**config.mk**
```make
export PLATFORM = asap7
export DESIGN_NAME = event_toggle_tx
export DESIGN_NICKNAME = d
export VERILOG_FILES = /design/src/rtl/event_toggle_tx.sv
export SDC_FILE = /design/constraint.sdc
export NUM_CORES = 1
export LEC_CHECK = 0
export BUFFER_PORTS_ARGS = -buffer_cell BUFx2_ASAP7_75t_R
export CAP_MARGIN = 20
export CORE_AREA = 1 1 7 7.2
export CORNER = WC
export CTS_CLUSTER_DIAMETER = 15
export DETAILED_ROUTE_END_ITERATION = 6
export DIE_AREA = 0 0 8 8.2
export PLACE_DENSITY = 0.7
export SLEW_MARGIN = 10
export SYNTH_ARGS = -nofsm -noshare
export SYNTH_HDL_FRONTEND = slang
export SYNTH_SLANG_ARGS = --single-unit
```
**constraint.sdc**
```tcl
# times in ps, capacitances in fF
create_clock -name FIFO_CLK -period 590 [get_ports FIFO_CLK]
set_input_delay 88.5 -clock FIFO_CLK [delete_from_list [all_inputs] [get_ports FIFO_CLK]]
set_output_delay 88.5 -clock FIFO_CLK [all_outputs]
set_load 2 [all_outputs]
```
**src/rtl/event_toggle_tx.sv**
```systemverilog
// event_toggle_tx: converts overflow/underflow event pulses into paced toggle levels for a clock-domain crossing.
module event_toggle_tx #(
  parameter int HOLDOFF = 3,
  parameter int CNT_W = 4
) (
  input  logic             FIFO_CLK,
  input  logic             NRST,
  input  logic             FIFO_OVERFLOW_EVT,
  input  logic             FIFO_UNDERFLOW_EVT,
  input  logic             CLR_LOST,
  output logic             FIFO_OVERFLOW,
  output logic             FIFO_UNDERFLOW,
  output logic [CNT_W-1:0] OVF_PENDING,
  output logic [CNT_W-1:0] UDF_PENDING,
  output logic             OVF_LOST,
  output logic             UDF_LOST,
  output logic             BUSY
);
  if (HOLDOFF < 2 || HOLDOFF > 15 || CNT_W < 2 || CNT_W > 8) begin : g_bad_param
    $error("event_toggle_tx: HOLDOFF must be 2..15 and CNT_W 2..8");
  end
  logic [1:0] evt;
  assign evt = {FIFO_UNDERFLOW_EVT, FIFO_OVERFLOW_EVT};
  for (genvar c = 0; c < 2; c++) begin : g_ch
    logic             tog, lost, fire, drop;
    logic [CNT_W-1:0] pend;
    logic [3:0]       hold;
    assign fire = (hold == 4'd0) && (pend != '0 || evt[c]);
    // a saturated counter holds and the event is dropped instead of wrapping
    assign drop = evt[c] && !fire && (&pend);
    always_ff @(posedge FIFO_CLK or negedge NRST) begin
      if (!NRST) begin
        tog  <= 1'b0;
        lost <= 1'b0;
        pend <= '0;
        hold <= 4'd0;
      end else begin
        tog  <= tog ^ fire;
        hold <= fire ? 4'(HOLDOFF) : hold - 4'(hold != 4'd0);
        pend <= drop ? pend : pend + CNT_W'(evt[c]) - CNT_W'(fire);
        lost <= drop | (lost & ~CLR_LOST);
      end
    end
  end
  assign FIFO_OVERFLOW  = g_ch[0].tog;
  assign FIFO_UNDERFLOW = g_ch[1].tog;
  assign OVF_PENDING    = g_ch[0].pend;
  assign UDF_PENDING    = g_ch[1].pend;
  assign OVF_LOST       = g_ch[0].lost;
  assign UDF_LOST       = g_ch[1].lost;
  assign BUSY = |{g_ch[0].pend, g_ch[1].pend, g_ch[0].hold, g_ch[1].hold};
endmodule

```
==> out/results.ini, run 1 <==
[yosys]
synthCells=114
main_synth_ff_type=DFFASRHQNx1
asyncSetResetFlopFracSynth=1.00
synth_cell_type_count=26
top_area_cell_type_share_of_the_netlist_area=0.459
yosys.area_share.xor_xnor=0.0989
ys_seq_area_frac=0.459
post_synth_fa_ha_maj_area_fraction=0.0247
synth_comb_area_leader=simple AND/OR/NAND/NOR gates
ys.warnings.count=1
post-synth-top-area-cell=DFFASRHQNx1
synth.ff_latch_count=20
ys_top_cells_by_area=DFFASRHQNx1 46%, XNOR2x2 7.8%, INVx1 4.8%, OAI21x1 4.2%, AO21x1 3.7%
synth_compound_area_frac=0.112
avgSynthCellArea_um2=0.145
synth_area_um2=16.5
synth_simple_gate_area_share=0.220

[floorplan]
die-width_um=8
die_h_um=8.20
initial_core_util=0.468
io_pins=18
core.rowCount=22
core_area_um2=35.3
floorplan.die_area_um2=65.6

[timing]
timing.fmax_ghz=1.93
skew_ps=6.11
layout_min_cycle_time_ps=519
max-slew-margin-rel=0.566
final_hold_violating_endpoints=0
max_slew.worst_pin.slew_ps=139
final.hold.worst_slack_ps=29.9
period_share=0.880
totalNegativeSetupSlack_ps=0
slew_viol_final=0
setup_repair_after_global_routing_missed_its_margin=no
setup_viols_final=0

[global_routing]
via_count_of_the_first_global_routing_pass=1034
gr-total-overflow=0
grt_first_pass_wirelength_um=464
grtUsageTotal=0.0549
grt_start_max_net_pins=21

[cts]
clkLatencyLatePin_ps=66
post_cts_gate_resize_count=0
worst_setup_hold_path_clk_slew_ps=49
clk_root_buffer_cell=BUFx2
clockBufferDepth=2
cts_post_setup_buffers_inserted=0
cts_tree=done
htree_num_levels=1
clock_sinks=20
hold_buffers=0
clock_buffer_count_from_cts=3

[detailed_routing]
routed_wire_per_std_cell_um=1.35
m2Wirelength_um=100
wl_m4_um=22
antenna_left=0
detailedRoute.firstPassIterationCount=2
m3RoutedLength_um=132
via_per_inst=5.57
drcViolationCount=0
detail_route.iter0.violations=38
drt_wl_total_um=265
route.vias.total=1091

[placed_design]
detailed_place_hpwl_um=207
io_buffers=17
gp_congestion=0.501

[power_and_ir_drop]
leakage_uw=0.170
ir_worst_vdd_mv=1.89
powerDensity_nw_per_um2=9300

[layout]
commonest_non_fill_non_tap_cells_in_the_layout=23 x BUFx2, 20 x DFFASRHQNx1, 20 x TIEHIx1, 18 x INVx1, 8 x XNOR2x2
mostFrequentLayoutCell=BUFx2
finalNetCount=161
final_layout_size_suffix_gt1_frac=0.303
areaGrowthSynthToFinish_pct=20.1
antennaDiodeCount=0

[min_path]
min_path_type=in2reg

[worst_setup_path]
critical_path.startpoint_type=flop
worstPathArrival_ps=431
worst-path-max-fanout=8
worstSetupEndpointType=output pin
timing.critical_path.required_ps=501
criticalPathCategory=reg2out

[status]
status=complete, no violations

[run]
maxCapViolCount=0

==> critical path, stage by stage (launching register included) <==
cell and delay, ps:
DFFASRHQNx1 124, AND4x1 100, INVx1 39, OR4x1 64
BUFx2 37
==> power by group <==
| group | total, uW | leakage, uW | switching [uW] | internal [uW] |
|---|---|---|---|---|
| registers | 62.3 | 0.0473 | 14.2 | 48.0 |
| clock network | 12.8 | 0.00283 | 8.63 | 4.13 |
| logic | 110 | 0.119 | 51.5 | 57.9 |
| total | 185 | 0.170 | 74.3 | 110 |
==> per-layer routing <==
metal  vias to the layer above  GRT usage  share of wire
M1                         418          -              -
M7                           -          0              0
M5                           0     0.0238          0.034
M4                          13     0.0190          0.083
M6                           0          0              0
M2                         610      0.120           0.38
M3                          50      0.107           0.50
==> worst paths after layout <==
check,startpoint,endpoint,slack [ps],cells after the start
worst max-delay path,g_ch[1].hold[1]$_DFF_PN0_,BUSY,71,4
worst min-delay path,CLR_LOST,OVF_LOST$_DFF_PN0_,30,2
worst max register to register,UDF_PENDING[1]$_DFFE_PN0N_,UDF_PENDING[2]$_DFFE_PN0N_,81,8
worst min register to register,OVF_LOST$_DFF_PN0_,OVF_LOST$_DFF_PN0_,82,1
max in group asynchronous,NRST,UDF_PENDING[3]$_DFFE_PN0N_,519,1
min in group asynchronous,NRST,FIFO_OVERFLOW$_DFF_PN0_,33,1
==> synth_stat cells (all sizes together) (3+ instances only) <==
master	count
AND2	4
AND3	6
AND4	4
AO21	8
BUF	4
DFFASRHQN	20
INV	20
NAND2	6
NOR2	6
OAI21	6
OR2	3
OR3	3
OR4	6
XNOR2	10
==> cell families after synthesis <==
logic type,count (synthesis)
AOI/OAI and AO/OA,18
adders and majority gates,2
DFF,20
other,1
xor gates and xnor gates,10
and+or+nand+nor,39
buffers and inverters,24
==> registers in the layout, summed over array words and instances (netlist names) <==
| name | flops |
|---|---|
| UDF_LOST | 1 |
| FIFO_UNDERFLOW | 1 |
| FIFO_OVERFLOW | 1 |
| OVF_PENDING | 4 |
| UDF_PENDING | 4 |
| OVF_LOST | 1 |
| g_ch.hold | 8 |
==> final cells by class <==
class,count,area (um^2)
timing repair buffer,20,1.46
fill,187,15.4
tie,20,0.875
inverter,20,0.904
clock buffer,3,0.219
sequential,20,7.58
tap,44,1.28
multi-input combinational,69,7.52
==> through the flow <==
stage	cells	instance area (um^2)	power, uW	worst slack (ps)	util
2_1_floorplan	133	17.4	157	95.1	-
3_3_place_gp	193	19.6	171	86.4	0.556
3_5_place_dp	193	19.6	173	82.9	0.556
4_1_cts	196	19.8	185	68.0	0.562
5_1_grt	196	19.8	193	51.4	0.562
6_report	196	19.8	185	70.8	0.562
No activity file was read; power rests on OpenSTA's default activity.
==> run 2, diff against run 1 <==
Settings changed: CTS_BUF_LIST from default to BUFx8_ASAP7_75t_R, SLEW_MARGIN 10 to 20.
==> run 2 against run 1 <==
  * Core utilization increased by 0.87 points
  * Critical path type unchanged
  * Sequential power about the same
  * Cell count is the same
  * Worst setup slack improved by 12 ps
  * Clock skew is 4.1 ps lower
  * Flip-flop and latch count stayed put
  * Largest power group unchanged
  * Clock-buffer cell count stayed put
  * Final area rose by 1.5%
  * Die area stayed put
  * Critical endpoint unchanged
==> out/results.ini, run 2 (synthesis results as in run 1) <==
[layout]
regMostFlops=g_ch.hold
commonest_non_fill_non_tap_cells_in_the_layout=20 x DFFASRHQNx1, 20 x TIEHIx1, 20 x BUFx2, 18 x INVx1, 8 x XNOR2x2
areaGrowthSynthToFinish_pct=22.0
final_layout_size_suffix_gt1_frac=0.303  ; unchanged
finalNetCount=161  ; unchanged
final_cells=196  ; unchanged
final.fill_count=184  ; -1.6%
largest_register_ffs=8  ; unchanged
antennaDiodeCount=0  ; unchanged

[power_and_ir_drop]
seqPwrFrac=0.321  ; -0.016
leakage_uw=0.177  ; +4.2%
p_comb_frac=0.562  ; -0.032
powerDensity_nw_per_um2=9670  ; +4.0%
pwr-share-clk=0.117  ; +0.048
ir_worst_vdd_mv=2.09  ; +10%
p_sw_frac=0.384  ; -0.0185
netSwitchingPower_uw=74.9  ; +0.76%
internal_power_uw=120  ; +8.9%

[floorplan]
io_pins=18  ; unchanged
initial_core_util=0.468  ; unchanged
core.rowCount=22  ; unchanged
floorplan.die_area_um2=65.6  ; unchanged
die_h_um=8.20  ; unchanged
die-width_um=8  ; unchanged
core_area_um2=35.3  ; unchanged

[timing]
skew_ps=1.97  ; -4.15 ps
setup_viols_final=0  ; unchanged
layout_min_cycle_time_ps=508  ; -11.6 ps
totalNegativeSetupSlack_ps=0  ; unchanged
max-slew-margin-rel=0.567  ; +0.00179
slew_viol_final=0  ; unchanged
period_share=0.860  ; -0.0197
final_hold_violating_endpoints=0  ; unchanged
timing.fmax_ghz=1.97  ; +2.3%
setup_repair_after_global_routing_missed_its_margin=no
max_slew.worst_pin.slew_ps=138  ; -0.574 ps

[cts]
clock_sinks=20  ; unchanged
cts_tree=done
clkLatencyLatePin_ps=62  ; -4 ps
clk_root_buffer_cell=BUFx8
clock_buffer_count_from_cts=3  ; unchanged
worst_setup_hold_path_clk_slew_ps=21  ; -28 ps
cts_post_setup_buffers_inserted=0  ; unchanged
htree_num_levels=1  ; unchanged
hold_buffers=0  ; unchanged
post_cts_gate_resize_count=0  ; unchanged
clockBufferDepth=2  ; unchanged

[min_path]
worst_min_path_start=CLR_LOST
min_to=OVF_LOST$_DFF_PN0_
min_path_type=in2reg
worstHoldPathCells=2  ; unchanged

[placed_design]
detailed_place_hpwl_um=207  ; unchanged
placedCellCount=193  ; unchanged
gp_congestion=0.501  ; unchanged
io_buffers=17  ; unchanged

[detailed_routing]
via_per_inst=5.60  ; +0.64%
wl_m4_um=24  ; +9.1%
m3RoutedLength_um=132  ; unchanged
drcViolationCount=0  ; unchanged
detailedRoute.firstPassIterationCount=2  ; unchanged
detail_route.iter0.violations=32  ; -16%
top_signal_layer_used=M5
antenna_left=0  ; unchanged
routed_wire_per_std_cell_um=1.35  ; unchanged
drt_wl_total_um=265  ; unchanged
m2Wirelength_um=98  ; -2.0%
route.vias.total=1098  ; +0.64%

[worst_setup_path]
crit_buf_inv=2  ; unchanged
ff2ff_setup_slack_ps=83  ; +2 ps
crit_chain=AND4x1 > INVx1 > OR4x1 > BUFx2
crit-reg2reg-capture=UDF_PENDING[2]$_DFFE_PN0N_
timing.rr.start=UDF_PENDING[1]$_DFFE_PN0N_
worst-r2r-cell-count=8  ; unchanged
criticalPathCategory=reg2out
cp_top_family=simple AND/OR/NAND/NOR gates
crit_path_max_incr_delay_ps=115  ; -9 ps
worstSetupEndpointType=output pin
slowest_stage=DFFASRHQNx1
critical_path.startpoint_type=flop
worstPathArrival_ps=419  ; -12 ps
timing.critical_path.required_ps=501  ; about the same
worst-path-max-fanout=8  ; unchanged

[status]
status=complete, no violations

[global_routing]
grt_first_pass_wirelength_um=462  ; -0.43%
grtUsageTotal=0.0550  ; +0.000110
via_count_of_the_first_global_routing_pass=1031  ; -0.29%
grt_start_max_net_pins=21  ; unchanged
gr-total-overflow=0  ; unchanged

[run]
maxCapViolCount=0  ; unchanged

run 2: worst max-delay path by stage:
| stage | startpoint | to | slack (ps) | cells after the start |
|---|---|---|---|---|
| after floorplan | OVF_PENDING[1]$_DFFE_PN0N_ | OVF_PENDING[2]$_DFFE_PN0N_ | 95 | 8 |
| after global placement | OVF_PENDING[1]$_DFFE_PN0N_ | OVF_PENDING[2]$_DFFE_PN0N_ | 86 | 8 |
| after detailed placement | UDF_PENDING[1]$_DFFE_PN0N_ | UDF_PENDING[2]$_DFFE_PN0N_ | 83 | 8 |
| after CTS | g_ch[1].hold[1]$_DFF_PN0_ | BUSY | 82 | 4 |
| after global routing | UDF_PENDING[1]$_DFFE_PN0N_ | UDF_PENDING[2]$_DFFE_PN0N_ | 67 | 8 |
| final | g_ch[1].hold[1]$_DFF_PN0_ | BUSY | 82 | 4 |
run 2: final cells by class:
cell class                 count  area [um^2]  share of cell area
multi-input combinational     69         7.52               0.373
inverter                      20        0.904              0.0449
clock buffer                   3        0.525              0.0260
tap                           44         1.28              0.0637
sequential                    20         7.58               0.376
timing repair buffer          20         1.46              0.0724
tie                           20        0.875              0.0434
run 2: metrics by stage:
| stage | total power [uW] | instance area [um^2] | hold WS [ps] | utilization | setup WS [ps] |
|---|---|---|---|---|---|
| 2_1_floorplan | 157 | 17.4 | 60.3 | - | 95.1 |
| 3_3_place_gp | 171 | 19.6 | 82.8 | 0.556 | 86.4 |
| 3_5_place_dp | 173 | 19.6 | 83.6 | 0.556 | 82.9 |
| 4_1_cts | 196 | 20.1 | 41.7 | 0.571 | 81.6 |
| 5_1_grt | 203 | 20.1 | 41.9 | 0.571 | 67.3 |
| 6_report | 195 | 20.1 | 42.0 | 0.571 | 82.5 |
run 2: routing by layer:
metal,vias up,track usage
M5,0,0.0258
M6,0,0
M1,418,-
M2,608,0.119
M3,58,0.107
M4,14,0.0190
M7,-,0
run 2: power groups by stage:
stage | Sequential [uW] | Combinational [uW] | Clock (uW)
finish | 62.6 | 110 | 22.7
global route | 63.9 | 115 | 24.0
CTS | 62.6 | 110 | 23.3
detailed placement | 63.3 | 109 | 0
global placement | 62.8 | 108 | 0
floorplan | 63.6 | 93.2 | 0
==> run 3, diff against run 2 <==
Settings changed: CORE_AREA 1 1 7 7.2 to 1.5 1.5 7.5 7.7, DIE_AREA 0 0 8 8.2 to 0 0 9 9.2.
==> run 3 against run 2 <==
  * Clock skew up 0.63 ps
  * Critical endpoint unchanged
  * Largest cell class unchanged
  * Largest power group unchanged
  * Via count is 2.6% lower
  * Sequential share of layout area fell by 0.14 points
==> out/results.ini, run 3 (synthesis results as in run 1) <==
[status]
status=complete, no violations

[layout]
areaGrowthSynthToFinish_pct=22.4
finalNetCount=161  ; unchanged
largest_register_ffs=8  ; unchanged
antennaDiodeCount=0  ; unchanged
final_layout_size_suffix_gt1_frac=0.307  ; +0.00456
commonest_non_fill_non_tap_cells_in_the_layout=20 x DFFASRHQNx1, 20 x TIEHIx1, 20 x BUFx2, 18 x INVx1, 8 x XNOR2x2
regMostFlops=g_ch.hold

[floorplan]
core.rowCount=22  ; unchanged
floorplan.die_area_um2=82.8  ; +26%
die_h_um=9.20  ; +12%
core_area_um2=35.3  ; unchanged
die-width_um=9  ; +13%
initial_core_util=0.468  ; unchanged
io_pins=18  ; unchanged

[timing]
layout_min_cycle_time_ps=518  ; +10.2 ps
totalNegativeSetupSlack_ps=0  ; unchanged
max_slew.worst_pin.slew_ps=138  ; -0.0782 ps
final_hold_violating_endpoints=0  ; unchanged
slew_viol_final=0  ; unchanged
timing.fmax_ghz=1.93  ; -2.0%
period_share=0.878  ; +0.0173
skew_ps=2.60  ; +0.626 ps
setup_viols_final=0  ; unchanged
max-slew-margin-rel=0.568  ; about the same
setup_ws_ps=72.2  ; -10.2 ps
setup_repair_after_global_routing_missed_its_margin=no

[detailed_routing]
antenna_left=0  ; unchanged
routed_wire_per_std_cell_um=1.40  ; +3.6%
route.vias.total=1070  ; -2.6%
wl_m4_um=23  ; -4.2%
detail_route.iter0.violations=48  ; +50%
via_per_inst=5.43  ; -3.0%
m3RoutedLength_um=143  ; +8.3%
drcViolationCount=0  ; unchanged
m2Wirelength_um=101  ; +3.1%
drt_wl_total_um=276  ; +4.2%
detailedRoute.firstPassIterationCount=2  ; unchanged

[global_routing]
grtUsageTotal=0.0446  ; -0.0104
via_count_of_the_first_global_routing_pass=1057  ; +2.5%
grt_first_pass_wirelength_um=480  ; +3.9%
gr-total-overflow=0  ; unchanged
grt_start_max_net_pins=21  ; unchanged

[cts]
worst_setup_hold_path_clk_slew_ps=23  ; +2 ps
clockBufferDepth=2  ; unchanged
clock_sinks=20  ; unchanged
cts_post_setup_buffers_inserted=0  ; unchanged
clk_root_buffer_cell=BUFx8
hold_buffers=0  ; unchanged
post_cts_gate_resize_count=0  ; unchanged
clock_buffer_count_from_cts=3  ; unchanged
htree_num_levels=1  ; unchanged
clkLatencyLatePin_ps=63  ; about the same
cts_tree=done

[worst_setup_path]
worst-path-max-fanout=8  ; unchanged
crit_path_max_incr_delay_ps=117  ; +2 ps
crit_buf_inv=2  ; unchanged
criticalPathCategory=reg2out
critical_path.startpoint_type=flop
slowest_stage=DFFASRHQNx1
worstSetupEndpointType=output pin
timing.critical_path.required_ps=501  ; about the same
crit_chain=AND4x1 > INVx1 > OR4x1 > BUFx2
worstPathArrival_ps=429  ; +10 ps
cp_top_family=simple AND/OR/NAND/NOR gates

[power_and_ir_drop]
netSwitchingPower_uw=76.6  ; +2.2%
p_comb_frac=0.557  ; -0.005
ir_worst_vdd_mv=2.67  ; +28%
pwr-share-clk=0.124  ; +0.007
powerDensity_nw_per_um2=9740  ; +0.75%
seqPwrFrac=0.319  ; -0.002
p_sw_frac=0.388  ; +0.00409
internal_power_uw=120  ; +0.44%
leakage_uw=0.178  ; +0.60%

[placed_design]
detailed_place_hpwl_um=226  ; +9.1%
io_buffers=17  ; unchanged
post-place-ws_ps=81.3  ; -1.64 ps
gp_congestion=0.529  ; +5.6%

[run]
maxCapViolCount=0  ; unchanged

[min_path]
min_path_type=in2reg

-- run 3: cell count changes in the layout (fill, tap and decap cells not counted) --
cell / change
INVx3: +1
-- run 3: cell type report --
type | instances | area, um^2
clock inverters | 1 | 0.0729
inverters | 20 | 0.904
flip-flops and latches | 20 | 7.58
fillers | 193 | 15.1
clock buffers | 3 | 0.525
multi-input cells | 69 | 7.52
well taps | 44 | 1.28
repair buffers | 20 | 1.46
tie cells | 20 | 0.875
-- run 3: stage by stage --
stage          hold WS [ps]   util  instances  total power [uW]  cell area [um^2]
5_1_grt                41.3  0.573        197               205              20.2
3_5_place_dp           83.8  0.556        193               174              19.6
3_3_place_gp           82.7  0.556        193               172              19.6
2_1_floorplan          60.3      -        133               157              17.4
4_1_cts                40.6  0.573        197               198              20.2
6_report               39.8  0.573        197               197              20.2
-- run 3: final timing paths --
check	from	depth (start not counted)	end	slack (ps)
setup / recovery	g_ch[1].hold[1]$_DFF_PN0_	4	BUSY	72
hold / removal	CLR_LOST	2	OVF_LOST$_DFF_PN0_	40
setup reg to reg	OVF_PENDING[1]$_DFFE_PN0N_	8	OVF_PENDING[2]$_DFFE_PN0N_	85
hold reg to reg	OVF_LOST$_DFF_PN0_	1	OVF_LOST$_DFF_PN0_	83
max in group asynchronous	NRST	1	UDF_PENDING[1]$_DFFE_PN0N_	515
min in group asynchronous	NRST	1	OVF_PENDING[3]$_DFFE_PN0N_	42
-- run 3: power groups by stage --
stage	registers [uW]	clock network (uW)	logic (uW)
after floorplan	63.6	0	93.2
after global placement	63.0	0	109
after detailed placement	63.4	0	110
after CTS	62.9	24.9	111
after global routing	64.2	26.0	115
final	62.9	24.5	110
-- run 3: per-layer routing --
metal  up-vias  share of wire  global-route usage
M7           -              0                   0
M6           0              0                   0
M5           0          0.025              0.0160
M4          12          0.083              0.0182
M3          48           0.52              0.0888
M2         593           0.37              0.0949
M1         417              -                   -
